==> config.mk <==
export PLATFORM = ihp-sg13g2
export DESIGN_NAME = alu_writeback
export DESIGN_NICKNAME = d
export VERILOG_FILES = /design/src/rtl/alu_writeback.sv
export SDC_FILE = /design/constraint.sdc
export NUM_CORES = 1
export LEC_CHECK = 0
export ABC_AREA = 1
export ABC_CLOCK_PERIOD_IN_PS = 1200
export BUFFER_PORTS_ARGS = -buffer_cell sg13g2_buf_2
export CAP_MARGIN = 40
export CORE_MARGIN = 24
export CORE_UTILIZATION = 55
export DETAILED_ROUTE_END_ITERATION = 8
export PLACE_DENSITY = 0.81
export SYNTH_ARGS = -nofsm -noshare
export SYNTH_HDL_FRONTEND = slang
export SYNTH_SLANG_ARGS = --single-unit
==> constraint.sdc <==
create_clock -name clock -period 1.2 [get_ports clock]
set_input_delay 0.24 -clock clock [delete_from_list [all_inputs] [get_ports clock]]
set_output_delay 0.24 -clock clock [all_outputs]
set_load 0.05 [all_outputs]
==> src/rtl/alu_writeback.sv <==
// alu_writeback: consumer end of the ALU result interface. Detects each toggle of
//   alu_signal, captures the result bundle, and retires it to the register file
//   (ADD/SUB/MUL), the branch flag (BEQ) or the PC (BNZ).
// Latency: toggle seen at edge N -> rf_we/pc_load high in the cycle after edge N;
//   minimum two cycles per retirement (state cycle + IDLE cycle).
// Backpressure: WRITE holds until rf_ready; one further result is parked in a
//   one-deep pending slot, anything beyond that is dropped and flagged (drop_err).
//
// Ports:
//   clock, reset        core clock, synchronous active-high reset
//   alu_signal          completion toggle; every level change is one new result
//   alu_solution/_overflow/_jump, op, rd
//                       result bundle and issued op, sampled on the toggle edge
//   rf_ready            register file accepts the write this cycle
//   rf_we/rf_waddr/rf_wdata   register-file write request
//   beq_flag            last BEQ compare result
//   pc_load/pc_value    one-cycle PC load strobe and value
//   ovf_flag            overflow of last retired ADD/SUB/MUL
//   busy                FSM not idle or pending slot occupied
//   illegal_op          one-cycle pulse for an undefined opcode
//   drop_err            sticky: a result was lost to a full pending slot
//   retired             wrapping count of retired results

module alu_writeback #(
  parameter int DATA_W  = 8,
  parameter int RADDR_W = 2,
  parameter int CNT_W   = 8
) (
  input  logic               clock,
  input  logic               reset,
  input  logic               alu_signal,
  input  logic [DATA_W-1:0]  alu_solution,
  input  logic               alu_overflow,
  input  logic [DATA_W-1:0]  alu_jump,
  input  logic [2:0]         op,
  input  logic [RADDR_W-1:0] rd,
  input  logic               rf_ready,
  output logic               rf_we,
  output logic [RADDR_W-1:0] rf_waddr,
  output logic [DATA_W-1:0]  rf_wdata,
  output logic               beq_flag,
  output logic               pc_load,
  output logic [DATA_W-1:0]  pc_value,
  output logic               ovf_flag,
  output logic               busy,
  output logic               illegal_op,
  output logic               drop_err,
  output logic [CNT_W-1:0]   retired
);

  typedef enum logic [1:0] {
    ST_IDLE   = 2'd0,
    ST_WRITE  = 2'd1,
    ST_FLAG   = 2'd2,
    ST_BRANCH = 2'd3
  } state_t;

  localparam logic [2:0] OP_ADD = 3'b000;
  localparam logic [2:0] OP_SUB = 3'b001;
  localparam logic [2:0] OP_MUL = 3'b010;
  localparam logic [2:0] OP_BEQ = 3'b110;
  localparam logic [2:0] OP_BNZ = 3'b111;

  // ---------------------------------------------------------------------------
  // State
  // ---------------------------------------------------------------------------
  state_t               state_q, state_d;
  logic                 sig_q;

  // Working registers: the result currently being retired.
  logic [2:0]           w_op_q, w_op_d;
  logic [RADDR_W-1:0]   w_rd_q, w_rd_d;
  logic [DATA_W-1:0]    w_sol_q, w_sol_d;
  logic                 w_ovf_q, w_ovf_d;
  logic [DATA_W-1:0]    w_jump_q, w_jump_d;

  // One-deep pending slot.
  logic                 s_vld_q, s_vld_d;
  logic [2:0]           s_op_q, s_op_d;
  logic [RADDR_W-1:0]   s_rd_q, s_rd_d;
  logic [DATA_W-1:0]    s_sol_q, s_sol_d;
  logic                 s_ovf_q, s_ovf_d;
  logic [DATA_W-1:0]    s_jump_q, s_jump_d;

  // Architectural flags and counters.
  logic                 beq_q, beq_d;
  logic                 ovf_q, ovf_d;
  logic                 drop_q, drop_d;
  logic                 ill_q, ill_d;
  logic [CNT_W-1:0]     ret_q, ret_d;

  // ---------------------------------------------------------------------------
  // Event detection and capture routing
  // ---------------------------------------------------------------------------
  logic                 evt;
  logic                 is_idle;
  logic                 src_from_slot;
  logic                 src_from_evt;
  logic                 src_vld;
  logic [2:0]           src_op;
  logic [RADDR_W-1:0]   src_rd;
  logic [DATA_W-1:0]    src_sol;
  logic                 src_ovf;
  logic [DATA_W-1:0]    src_jump;
  logic                 slot_take;
  logic                 slot_room;
  logic                 drop_now;
  logic                 src_illegal;
  logic                 wr_accept;
  logic                 retire;

  assign evt     = alu_signal ^ sig_q;
  assign is_idle = (state_q == ST_IDLE);

  // In IDLE a parked result always goes first; a fresh event is only taken
  // straight into the working registers when nothing is waiting ahead of it.
  assign src_from_slot = is_idle && s_vld_q;
  assign src_from_evt  = is_idle && !s_vld_q && evt;
  assign src_vld       = src_from_slot || src_from_evt;

  always_comb begin
    src_op   = op;
    src_rd   = rd;
    src_sol  = alu_solution;
    src_ovf  = alu_overflow;
    src_jump = alu_jump;
    if (s_vld_q) begin
      src_op   = s_op_q;
      src_rd   = s_rd_q;
      src_sol  = s_sol_q;
      src_ovf  = s_ovf_q;
      src_jump = s_jump_q;
    end
  end

  // Any event not taken directly must be parked. The slot has room if it is
  // empty or is being drained into the working registers on this same edge.
  assign slot_take = evt && !src_from_evt;
  assign slot_room = !s_vld_q || src_from_slot;
  assign drop_now  = slot_take && !slot_room;

  always_comb begin
    src_illegal = 1'b1;
    case (src_op)
      OP_ADD, OP_SUB, OP_MUL, OP_BEQ, OP_BNZ: src_illegal = 1'b0;
      default:                                src_illegal = 1'b1;
    endcase
  end

  assign wr_accept = (state_q == ST_WRITE) && rf_ready;
  assign retire    = wr_accept || (state_q == ST_FLAG) || (state_q == ST_BRANCH);

  // ---------------------------------------------------------------------------
  // FSM: state register
  // ---------------------------------------------------------------------------
  always_ff @(posedge clock) begin
    if (reset) begin
      state_q <= ST_IDLE;
    end else begin
      state_q <= state_d;
    end
  end

  // ---------------------------------------------------------------------------
  // FSM: next-state logic
  // ---------------------------------------------------------------------------
  always_comb begin
    state_d = state_q;
    case (state_q)
      ST_IDLE: begin
        if (src_vld) begin
          case (src_op)
            OP_ADD, OP_SUB, OP_MUL: state_d = ST_WRITE;
            OP_BEQ:                 state_d = ST_FLAG;
            OP_BNZ:                 state_d = ST_BRANCH;
            default:                state_d = ST_IDLE;
          endcase
        end
      end
      ST_WRITE:  if (rf_ready) state_d = ST_IDLE;
      ST_FLAG:   state_d = ST_IDLE;
      ST_BRANCH: state_d = ST_IDLE;
      default:   state_d = ST_IDLE;
    endcase
  end

  // ---------------------------------------------------------------------------
  // FSM: outputs
  // ---------------------------------------------------------------------------
  // Address/data buses are zeroed outside their strobe so the interface is
  // quiet while idle and after reset.
  always_comb begin
    rf_we    = 1'b0;
    rf_waddr = '0;
    rf_wdata = '0;
    pc_load  = 1'b0;
    pc_value = '0;
    case (state_q)
      ST_WRITE: begin
        rf_we    = 1'b1;
        rf_waddr = w_rd_q;
        rf_wdata = w_sol_q;
      end
      ST_BRANCH: begin
        pc_load  = 1'b1;
        pc_value = w_jump_q;
      end
      default: ;
    endcase
  end

  assign busy       = !is_idle || s_vld_q;
  assign beq_flag   = beq_q;
  assign ovf_flag   = ovf_q;
  assign drop_err   = drop_q;
  assign illegal_op = ill_q;
  assign retired    = ret_q;

  // ---------------------------------------------------------------------------
  // Datapath next-state
  // ---------------------------------------------------------------------------
  always_comb begin
    w_op_d   = w_op_q;
    w_rd_d   = w_rd_q;
    w_sol_d  = w_sol_q;
    w_ovf_d  = w_ovf_q;
    w_jump_d = w_jump_q;
    if (src_vld) begin
      w_op_d   = src_op;
      w_rd_d   = src_rd;
      w_sol_d  = src_sol;
      w_ovf_d  = src_ovf;
      w_jump_d = src_jump;
    end
  end

  always_comb begin
    s_vld_d  = s_vld_q;
    s_op_d   = s_op_q;
    s_rd_d   = s_rd_q;
    s_sol_d  = s_sol_q;
    s_ovf_d  = s_ovf_q;
    s_jump_d = s_jump_q;
    if (src_from_slot) begin
      s_vld_d = 1'b0;
    end
    if (slot_take && slot_room) begin
      s_vld_d  = 1'b1;
      s_op_d   = op;
      s_rd_d   = rd;
      s_sol_d  = alu_solution;
      s_ovf_d  = alu_overflow;
      s_jump_d = alu_jump;
    end
  end

  always_comb begin
    beq_d  = beq_q;
    ovf_d  = ovf_q;
    drop_d = drop_q || drop_now;
    ill_d  = src_vld && src_illegal;
    ret_d  = ret_q + CNT_W'(retire);
    if (state_q == ST_FLAG) begin
      beq_d = (w_sol_q == DATA_W'(1));
    end
    if (wr_accept) begin
      ovf_d = w_ovf_q;
    end
  end

  // ---------------------------------------------------------------------------
  // Datapath registers
  // ---------------------------------------------------------------------------
  always_ff @(posedge clock) begin
    if (reset) begin
      sig_q    <= 1'b0;
      w_op_q   <= '0;
      w_rd_q   <= '0;
      w_sol_q  <= '0;
      w_ovf_q  <= 1'b0;
      w_jump_q <= '0;
      s_vld_q  <= 1'b0;
      s_op_q   <= '0;
      s_rd_q   <= '0;
      s_sol_q  <= '0;
      s_ovf_q  <= 1'b0;
      s_jump_q <= '0;
      beq_q    <= 1'b0;
      ovf_q    <= 1'b0;
      drop_q   <= 1'b0;
      ill_q    <= 1'b0;
      ret_q    <= '0;
    end else begin
      sig_q    <= alu_signal;
      w_op_q   <= w_op_d;
      w_rd_q   <= w_rd_d;
      w_sol_q  <= w_sol_d;
      w_ovf_q  <= w_ovf_d;
      w_jump_q <= w_jump_d;
      s_vld_q  <= s_vld_d;
      s_op_q   <= s_op_d;
      s_rd_q   <= s_rd_d;
      s_sol_q  <= s_sol_d;
      s_ovf_q  <= s_ovf_d;
      s_jump_q <= s_jump_d;
      beq_q    <= beq_d;
      ovf_q    <= ovf_d;
      drop_q   <= drop_d;
      ill_q    <= ill_d;
      ret_q    <= ret_d;
    end
  end

endmodule
==> results.tsv, run 1 <==
stage	metric	value	unit
power	net switching power	1120	uW
drt	1st-iter DRT viols	138	
yosys	mapped cell area	5020	um2
grt	GRT Util Overall	6.99	%
drt	DR vias	2509	
clock_tree	cts hold-fix bufs	0	
drt	count of TritonRoute iterations in the first routing pass	4	
timing	final setup fails	8	
power	Peak VDD IR	0.00804	V
yosys	Synth Register Bits	57	
setup_path	slowest stage delay, CP	0.21	ns
power	Tot Pwr	5400	uW
cells_and_area	P&R area growth vs syn	39.3	%
drt	antenna-violating nets left	0	
yosys	synth unique cells	25	
grt	initial antenna violation count	0	
cells_and_area	Layout Cells excl Fill	475	
yosys	syn_area_per_cell	15.9	um2
run	MaxCap Viol Count	0	
floorplanning	starting density of the core	57.9	%
power	sequential share of power	55.5	%
floorplanning	# IOs	59	
setup_path	CP Launch Type	flop	
drt	Metal3 routed WL	4120	um
power	power share of the clock group	29.2	%
power	Int Pwr	4290	uW
setup_path	Max FO, Critical Path	7	
drt	routed wire length	10300	um
timing	Fin Hold WS	0.0826	ns
grt	first-pass GRT wire length	15500	um
outcome	failing checks	max-fanout violations, negative setup slack	
timing	RSZ-0062 raised after global routing	yes	
yosys	Post-Syn Instances	315	
clock_tree	worst-skew pair later-pin latency	0.33	ns
setup_path	Worst setup EP type	output port	
clock_tree	CTS Buf Count	17	
timing	Final Max Tran Viols	0	
clock_tree	H-tree depth	4	
drt	number of vias per cell	5.28	
grt	largest net degree at the start of global routing	17	
setup_path	crit-path cells	inv_2 -> nor2_2 -> inv_4 -> buf_16 -> nor2b_2 -> buf_8	
place	hpwl dp	7790	um
drt	Metal4 WL	213	um
timing	final worst setup slack	-0.0205	ns
floorplanning	die area	20600	um2
timing	worst clock skew	0.00387	ns
setup_path	Crit path required time	0.96	ns
place	number of I/O port buffers	58	
yosys	sequential share of the synthesized area	55.6	%
floorplanning	die span in x	144	um
cells_and_area	Antenna diodes	0	
floorplanning	CORE AREA	8670	um2
clock_tree	Clock transition at path regs	0.03	ns
setup_path	critical path type	flop to output port	
setup_path	CP max-delay cell	dfrbpq_2	
power	P per Cell Area	773	nW/um2
power	switch share	20.7	%
grt	number of global-route vias before repair	2430	
place	Placer Congestion	0.473	
timing	Slew @ Worst Pin	0.204	ns
cells_and_area	layout filler cell count	336	
clock_tree	CTS tree	done	
cells_and_area	layout cell share with drive strength beyond 1	24.8	%
yosys	Yosys top cell area share	55.6	%
yosys	Area contributors post-synth	dfrbpq_1 56%, a21oi_1 12%, o21ai_1 8.5%	
min_path	hold crit path type	primary input to flop	
floorplanning	Die Ht	144	um
grt	global route overflow	0	
timing	Rel. slew slack	91.9	%
drt	Avg WL per Cell	21.8	um
cells_and_area	final instance area	6990	um2
timing	max-fanout violation count	1	
drt	DRC Markers	0	
timing	min Tclk post-route	1.22	ns
timing	hold violation total from the final report	0	
clock_tree	Max Buffers Root-to-Sink	2	
drt	Metal2 Routed Length	6020	um
place	Placed Cells	443	
power	Lkg Pwr	0.165	uW
clock_tree	CTS root buf	buf_4	
outcome	status	complete, but fails checks	
floorplanning	Tapcell Cnt	0	
clock_tree	CTS sink cnt	57	
cells_and_area	post-layout net count	496	
timing	crit share post-route	102	%
power	logic gate share of total power	15.3	%
floorplanning	Site Rows	24	
place	pre-CTS setup slack	0.00745	ns
timing	fmax	819	MHz
drt	highest metal used	Metal4	
place	DP Area	6130	um2
yosys	Yosys Warn Count	1	
yosys	Synth area leader	dfrbpq_1	
setup_path	CP arrival	0.98	ns
## cells in the mapped netlist
cell	number
nor2_1	13
nor2b_2	1
dfrbpq_1	57
nand2_2	1
a21oi_2	1
nor4_1	2
buf_8	2
inv_1	39
tiehi	1
buf_2	4
nand2b_1	1
and3_1	1
o21ai_1	47
nor2b_1	38
nand3_1	4
nand4_1	1
nor3_2	2
nand2_1	7
buf_1	13
a21o_1	1
xor2_1	2
a21oi_1	68
buf_4	1
nand2b_2	1
nor3_1	7
## critical path: cells and delay by family (launching register included)
kind	cells	cell delay [ns]
buffers and inverters	4	0.29
flip-flops	1	0.21
AND/OR/NAND/NOR	2	0.15
## per-layer routing
layer | up-vias | global-route usage, %
Metal5 | - | 0
Metal4 | 0 | 0
Metal3 | 48 | 10.2
Metal2 | 1110 | 18.8
Metal1 | 1351 | -
## sequential cells by signal (all words and copies together), names as in the netlist, 2 cells and up
signal    count
retired       8
s_jump_q      8
s_op_q        3
s_rd_q        2
s_sol_q       8
state_q       2
w_jump_q      8
w_rd_q        2
w_sol_q       8
## what timing repair did
item	4_1_cts	5_1_grt
gates resized for setup	47	16
setup buffers	3	6
gates cloned	0	0
pin swaps	1	1
setup endpoints to repair	20	36
## per-stage QoR
step	util [%]	TNS (ns)
floorplan	-	-0.846
global placement	70.7	0
detailed placement	70.7	0
CTS	79.0	-0.143
global route	80.7	-1.92
finish	80.7	-0.106
## path summary, 6_finish.rpt
kind,start,to,slack [ns],cells past startpoint
max reg2reg,state_q[0],retired[7],0.04,8
min reg2reg,s_rd_q[0],s_rd_q[0],0.29,2
max,state_q[0],rf_wdata[6],-0.02,6
min,alu_signal,sig_q,0.08,2
## power groups by stage
stage               clock network, uW  registers [uW]  logic, uW
CTS                              1600            3000        776
detailed placement                  0            3020        712
global route                     1690            3020        905
finish                           1580            3000        826
global placement                    0            3010        686
floorplan                           0            3010        491
## cell usage in the layout (no fill, tap or decap), types with 4 or more instances in the layout
cell,netlist,routed
a21oi_1,68,68
buf_1,13,24
buf_2,4,45
buf_4,1,9
buf_8,2,38
dfrbpq_1,57,55
inv_1,39,44
nand2_1,7,6
nand3_1,4,4
nor2_1,13,12
nor2b_1,38,25
nor2b_2,1,14
nor3_1,7,7
o21ai_1,47,47
tiehi,1,57
## cell families after synthesis
logic type | share of synthesized area [%]
AO/OA/AOI/OAI | 21.3
AND/OR/NAND/NOR | 14.2
buffers and inverters | 8.06
flip-flops | 55.6
XOR/XNOR | 0.578
other | 0.145
## area by class of cell
cell class | instances | area (um2) | area share, %
clock buffer | 17 | 392 | 5.61
multi-input combinational | 198 | 1870 | 26.7
timing repair buffer | 100 | 1260 | 18.1
inverter | 39 | 220 | 3.14
clock inverter | 7 | 38.1 | 0.545
sequential | 57 | 2800 | 40.0
tie | 57 | 414 | 5.92
(Power assumes the default switching activity.)
==> run 2, diff against run 1 <==
==> constraint.sdc (replaced) <==
create_clock -name clock -period 1.2 [get_ports clock]
set_input_delay 0.12 -clock clock [delete_from_list [all_inputs] [get_ports clock]]
set_output_delay 0.12 -clock clock [all_outputs]
set_load 0.05 [all_outputs]
==> run 2 against run 1 <==
- the run ends with max-fanout violations unresolved
- sequential share of layout area increased by 0.19 points
- clock-buffer cell count unchanged
- via count increased by 0.96%
- largest cell class unchanged
==> results.tsv, run 2 (synthesis gave the netlist of run 1 again) <==
stage	metric	value	unit	change
timing	Rel. slew slack	91.0	%	was 91.9%
grt	initial antenna violation count	0		unchanged
floorplanning	die span in x	144	um	unchanged
timing	min Tclk post-route	1.13	ns	was 1.22 ns
power	Tot Pwr	5400	uW	about the same
cells_and_area	most frequent cells in the layout	68 x a21oi_1, 59 x buf_2, 57 x tiehi		was 68 x a21oi_1, 57 x tiehi, 55 x dfrbpq_1
setup_path	CP Launch Point	state_q[0]		unchanged
timing	max-fanout violation count	1		unchanged
setup_path	Top delay family on crit path	buffers and inverters		unchanged
setup_path	Max FO, Critical Path	7		unchanged
floorplanning	Die Ht	144	um	unchanged
timing	crit share post-route	93.8	%	was 102%
cells_and_area	layout cell share with drive strength beyond 1	23.2	%	was 24.8%
grt	number of global-route vias before repair	2525		was 2430
min_path	min-delay src	alu_jump[2]		was alu_signal
place	Placer Congestion	0.479		was 0.473
power	Lkg Pwr	0.161	uW	was 0.165 uW
drt	Metal3 routed WL	4040	um	was 4120 um
setup_path	CP arrival	1.01	ns	was 0.98 ns
setup_path	critical path type	flop to output port		unchanged
floorplanning	# IOs	59		unchanged
cells_and_area	Antenna diodes	0		unchanged
cells_and_area	P&R area growth vs syn	38.6	%	was 39.3%
drt	Avg WL per Cell	20.8	um	was 21.8 um
timing	Slew @ Worst Pin	0.226	ns	was 0.204 ns
setup_path	Worst setup EP type	output port		unchanged
setup_path	crit-path cells	inv_1 -> nor2_2 -> inv_4 -> buf_8 -> nor2b_2 -> buf_8		was inv_2 -> nor2_2 -> inv_4 -> buf_16 -> nor2b_2 -> buf_8
setup_path	CP max-delay cell	dfrbpq_2		unchanged
floorplanning	CORE AREA	8670	um2	unchanged
setup_path	slowest stage delay, CP	0.21	ns	about the same
clock_tree	CTS tree	done		unchanged
timing	hold violation total from the final report	0		unchanged
clock_tree	CTS root buf	buf_4		unchanged
setup_path	RR Startpoint	state_q[0]		unchanged
clock_tree	CTS sink cnt	57		unchanged
drt	number of vias per cell	5.26		was 5.28
timing	Fin Hold WS	0.00372	ns	was 0.0826 ns
floorplanning	starting density of the core	57.9	%	unchanged
setup_path	crit path buf inv count	4		unchanged
setup_path	Crit path required time	1.08	ns	was 0.96 ns
outcome	failing checks	max-fanout violations		was max-fanout violations, negative setup slack
power	Peak VDD IR	0.00625	V	was 0.00804 V
cells_and_area	post-layout net count	503		was 496
timing	Final Max Tran Viols	0		unchanged
grt	largest net degree at the start of global routing	17		unchanged
place	number of I/O port buffers	58		unchanged
drt	DRC Markers	0		unchanged
drt	1st-iter DRT viols	217		was 138
floorplanning	die area	20600	um2	unchanged
timing	final setup fails	0		was 8
drt	antenna-violating nets left	0		unchanged
drt	routed wire length	10000	um	was 10300 um
grt	first-pass GRT wire length	15300	um	was 15500 um
drt	Metal4 WL	363	um	was 213 um
cells_and_area	final core utilization	80.3	%	was 80.7%
floorplanning	Site Rows	24		unchanged
place	hpwl dp	7610	um	was 7790 um
drt	Metal2 Routed Length	5620	um	was 6020 um
clock_tree	Max Buffers Root-to-Sink	2		unchanged
min_path	hold crit path type	primary input to flop		unchanged
cells_and_area	commonest non-fill, non-tap cell in the layout	a21oi_1		unchanged
clock_tree	worst-skew pair later-pin latency	0.33	ns	about the same
clock_tree	H-tree depth	4		unchanged
drt	count of TritonRoute iterations in the first routing pass	4		unchanged
timing	fmax	889	MHz	was 819 MHz
setup_path	CP Launch Type	flop		unchanged
floorplanning	Tapcell Cnt	0		unchanged
power	P per Cell Area	775	nW/um2	was 773 nW/um2
drt	DR vias	2533		was 2509
setup_path	most used cell, CP	buf_8		
timing	worst clock skew	0.00247	ns	was 0.00387 ns
run	MaxCap Viol Count	0		unchanged
grt	GRT Util Overall	6.90	%	was 6.99%
clock_tree	Clock transition at path regs	0.03	ns	about the same
grt	global route overflow	0		unchanged
clock_tree	CTS Buf Count	17		unchanged
outcome	status	complete, but fails checks		unchanged
-- run 2: per-stage QoR --
step,TNS [ns],cells,instance area [um2],setup slack (ns)
final,0,482,6960,0.0750
after global routing,-0.0276,482,6960,-0.0112
after CTS,0,481,6860,0.0260
after detailed placement,0,439,6080,0.0333
after global placement,0,439,6080,0.102
after floorplan,0,371,5430,0.0318
-- run 2: repair_timing --
action	in CTS	in global routing
endpoints found under the hold margin	18	0
gates resized for setup	16	20
pin swaps	1	1
hold buffers	16	0
setup buffers	2	1
endpoints found under the setup margin	14	41
-- run 2: final timing paths --
kind         cells after the start  slack, ns           to
min                              3      0.004  s_jump_q[2]
min reg2reg                      2       0.28     drop_err
max reg2reg                      7       0.09   retired[7]
max                              6       0.07  rf_wdata[4]
-- run 2: power breakdown --
part / internal (uW) / total [uW] / switching [uW]
Sequential: 2910 / 3000 / 91.9
Combinational: 355 / 813 / 457
Clock: 1020 / 1580 / 564
Total: 4280 / 5400 / 1110
-- run 2: tightest hold or removal path, stage by stage --
cell,delay [ns]
buf_2,0.06
o21ai_1,0.09
a21oi_1,0.03
-- run 2: final cells by class --
class	count	area [um2]
Multi-Input combinational cell	198	1850
Clock inverter	7	38.1
Inverter	39	220
Clock buffer	17	392
Timing Repair Buffer	107	1250
Fill cell	348	1710
Tie cell	57	414
Sequential cell	57	2800
-- run 2: per-layer routing --
| layer | track usage (%) | vias to the layer above | part of all wire, % |
|---|---|---|---|
| Metal1 | - | 1367 | - |
| Metal2 | 18.2 | 1098 | 56 |
| Metal3 | 10.1 | 68 | 40 |
| Metal4 | 0.367 | 0 | 3.6 |
| Metal5 | 0 | - | 0 |
==> run 3, diff against run 2 <==
--- a/config.mk
+++ b/config.mk
@@ -6,5 +6,4 @@
 export NUM_CORES = 1
 export LEC_CHECK = 0
-export ABC_AREA = 1
 export ABC_CLOCK_PERIOD_IN_PS = 1200
 export BUFFER_PORTS_ARGS = -buffer_cell sg13g2_buf_2
@@ -13,5 +12,5 @@
 export CORE_UTILIZATION = 55
 export DETAILED_ROUTE_END_ITERATION = 8
-export PLACE_DENSITY = 0.81
+export PLACE_DENSITY = 0.8
 export SYNTH_ARGS = -nofsm -noshare
 export SYNTH_HDL_FRONTEND = slang
==> constraint.sdc (replaced) <==
create_clock -name clock -period 1.2 [get_ports clock]
set_input_delay 0.06 -clock clock [delete_from_list [all_inputs] [get_ports clock]]
set_output_delay 0.06 -clock clock [all_outputs]
set_load 0.05 [all_outputs]
==> run 3 against run 2 <==
- sequential power fell by 5%
- core utilization down 1.8 points
- non-clock buffer count rose by 14
- the flow still finishes with violations (max-fanout violations)
- die area grew 6.3%
- setup slack lost 0.0084 ns
- critical path depth decreased by 1
==> results.tsv, run 3 <==
stage	metric	value	unit	change
outcome	status	complete, but fails checks		unchanged
outcome	failing checks	max-fanout violations		unchanged
yosys	syn_area_per_cell	17.5	um2	was 15.9 um2
timing	Final Max Tran Viols	0		unchanged
drt	DRC Markers	0		unchanged
yosys	Synth area leader	dfrbpq_1		unchanged
yosys	Synth Register Bits	57		unchanged
floorplanning	CORE AREA	9430	um2	was 8670 um2
timing	max-fanout violation count	1		unchanged
clock_tree	Max Buffers Root-to-Sink	2		unchanged
place	Placer Congestion	0.524		was 0.479
min_path	min-delay src	reset		was alu_jump[2]
cells_and_area	commonest non-fill, non-tap cell in the layout	tiehi		was a21oi_1
cells_and_area	layout cell share with drive strength beyond 1	26.7	%	was 23.2%
timing	fmax	882	MHz	was 889 MHz
setup_path	CP Launch Type	flop		unchanged
clock_tree	worst-skew pair later-pin latency	0.33	ns	about the same
floorplanning	# IOs	59		unchanged
yosys	commonest cells in the netlist	57 x dfrbpq_1, 53 x nor2_1, 31 x nand2_1		was 68 x a21oi_1, 57 x dfrbpq_1, 47 x o21ai_1
timing	hold violation total from the final report	0		unchanged
drt	count of TritonRoute iterations in the first routing pass	4		unchanged
setup_path	CP arrival	1.07	ns	was 1.01 ns
grt	first-pass GRT wire length	17300	um	was 15300 um
power	P per Cell Area	696	nW/um2	was 775 nW/um2
min_path	Worst Hold End	w_ovf_q		was s_jump_q[2]
floorplanning	die area	21900	um2	was 20600 um2
power	Peak VDD IR	0.00605	V	was 0.00625 V
clock_tree	H-tree depth	4		unchanged
yosys	Post-Syn Instances	314		was 315
setup_path	CP max-delay cell	dfrbpq_2		unchanged
setup_path	RR Startpoint	s_vld_q		was state_q[0]
drt	antenna-violating nets left	0		unchanged
yosys	sequential share of the synthesized area	50.8	%	was 55.6%
setup_path	slowest stage delay, CP	0.22	ns	was 0.21 ns
min_path	hold crit path type	primary input to flop		unchanged
setup_path	Crit path required time	1.14	ns	was 1.08 ns
cells_and_area	most frequent cells in the layout	57 x tiehi, 55 x dfrbpq_1, 52 x nor2_1, 52 x buf_2, 31 x nand2_1		was 68 x a21oi_1, 59 x buf_2, 57 x tiehi
timing	Sum Neg Setup Slack	0	ns	unchanged
timing	final setup fails	0		unchanged
yosys	simple-gate area share of the yosys netlist	25.3	%	was 14.2%
floorplanning	Die Ht	148	um	was 144 um
place	pre-CTS setup slack	0.0543	ns	was 0.0333 ns
setup_path	Max FO, Critical Path	7		unchanged
setup_path	r2r endpoint	s_jump_q[3]		was retired[7]
drt	number of vias per cell	5.20		was 5.26
cells_and_area	Reg area	2800	um2	unchanged
grt	global route overflow	0		unchanged
setup_path	crit path buf inv count	3		was 4
yosys	dominant synthesized flop cell	dfrbpq_1		unchanged
floorplanning	die span in x	148	um	was 144 um
timing	final worst setup slack	0.0666	ns	was 0.0750 ns
place	hpwl dp	8160	um	was 7610 um
grt	number of global-route vias before repair	2697		was 2525
grt	initial antenna violation count	0		unchanged
cells_and_area	layout filler cell count	383		was 348
yosys	Area contributors post-synth	dfrbpq_1 51%, nor2_1 7.0%, mux2_1 6.6%		was dfrbpq_1 56%, a21oi_1 12%, o21ai_1 8.5%
run	MaxCap Viol Count	0		unchanged
cells_and_area	P&R area growth vs syn	34.6	%	was 38.6%
cells_and_area	Multi-input gate area	2350	um2	was 1850 um2
drt	1st-iter DRT viols	224		was 217
clock_tree	Clock transition at path regs	0.03	ns	about the same
setup_path	WP depth	5		was 6
drt	DR vias	2575		was 2533
setup_path	crit-path cells	inv_1 -> nor2_2 -> buf_2 -> and2_1 -> buf_4		was inv_1 -> nor2_2 -> inv_4 -> buf_8 -> nor2b_2 -> buf_8
yosys	mapped cell area	5500	um2	was 5020 um2
cells_and_area	Antenna diodes	0		unchanged
clock_tree	CTS root buf	buf_4		unchanged
grt	GRT Util Overall	7.15	%	was 6.90%
min_path	Hold Crit Depth	3		unchanged
floorplanning	Site Rows	25		was 24
power	Lkg Pwr	0.184	uW	was 0.161 uW
setup_path	critical path type	flop to output port		unchanged
timing	crit share post-route	94.5	%	was 93.8%
drt	routed wire length	11400	um	was 10000 um
yosys	Yosys top cell area share	50.8	%	was 55.6%
drt	Avg WL per Cell	22.9	um	was 20.8 um
yosys	synth unique cells	29		was 25
timing	Slew @ Worst Pin	0.262	ns	was 0.226 ns
clock_tree	CTS Buf Count	17		unchanged
yosys	Compound-Gate Fraction of Synth Area	8.11	%	was 21.3%
setup_path	Worst setup EP type	output port		unchanged
grt	largest net degree at the start of global routing	17		unchanged
cells_and_area	post-layout net count	516		was 503
yosys	post-synthesis mux area share	6.60	%	was 0%
floorplanning	starting density of the core	58.3	%	was 57.9%
clock_tree	CTS sink cnt	57		unchanged
setup_path	Top delay family on crit path	buffers and inverters		unchanged
setup_path	internal reg-to-reg setup slack	0.09	ns	about the same
clock_tree	CTS tree	done		unchanged
setup_path	R2R depth	6		was 7
timing	Rel. slew slack	89.6	%	was 91.0%
timing	RSZ-0062 raised after global routing	yes		
yosys	combinational family with the most area after synthesis	simple AND/OR/NAND/NOR gates		was compound AO/OA/AOI/OAI gates
timing	worst clock skew	0.00204	ns	was 0.00247 ns
timing	min Tclk post-route	1.13	ns	about the same
yosys	top-count cell post-synth	dfrbpq_1		was a21oi_1
yosys	XOR/XNOR share of the synthesized area	2.64	%	was 0.578%
place	number of I/O port buffers	58		unchanged
yosys	Yosys Warn Count	1		unchanged
floorplanning	Tapcell Cnt	0		unchanged
[run 3: worst max-delay path by stage]
| stage | startpoint | end | slack, ns |
|---|---|---|---|
| final | state_q[1] | pc_value[4] | 0.07 |
| after CTS | state_q[0] | pc_value[3] | 0.01 |
| after floorplan | state_q[0] | pc_value[0] | 0.08 |
| after detailed placement | state_q[0] | s_jump_q[3] | 0.05 |
| after global placement | state_q[0] | s_jump_q[5] | 0.09 |
| after global routing | state_q[1] | pc_value[4] | -0.02 |
[run 3: tightest hold or removal path: stages]
cell	delay [ns]
dlygate4sd3_1	0.34
buf_2	0.11
nor3_1	0.05
[run 3: area by class of cell]
class	count	area share, %
Inverter	6	0.441
Sequential cell	57	37.8
Tie cell	57	5.59
Clock buffer	17	5.29
Timing Repair Buffer	121	18.6
Multi-Input combinational cell	230	31.8
Clock inverter	7	0.515
[run 3: cell families (layout without fill, tap and decap cells)]
kind of cell / count (synthesis) / in the layout
flops: 57 / 57
mux: 20 / 20
buf+inv: 26 / 151
simple gates: 164 / 164
xor+xnor: 10 / 10
other cells: 1 / 57
compound gates: 36 / 36
[run 3: repair_timing]
action	4_1_cts	5_1_grt
pin swaps	0	1
resized for setup	6	27
gates cloned	0	0
endpoints found under the hold margin	28	0
hold buffers	25	0
setup buffers	0	7
endpoints found under the setup margin	19	36
[run 3: report_power, final]
part | switching [uW] | internal, uW
Combinational | 410 | 302
Clock | 555 | 1020
Sequential | 70.7 | 2790
Total | 1040 | 4110
[run 3: routing by layer]
metal	global-route usage [%]	routed length (um)
Metal5	0	0
Metal4	0.168	328
Metal3	10.8	4750
Metal2	18.5	6270
[run 3: metrics by stage]
stage	area (um2)	util [%]	hold slack [ns]	instances	total power [uW]
after floorplan	5910	-	0.150	370	3390
after global placement	6350	67.3	0.235	439	3490
after detailed placement	6350	67.3	0.240	439	3510
after CTS	7200	76.3	0.262	488	5140
after global routing	7400	78.5	0.264	495	5350
final	7400	78.5	0.269	495	5150
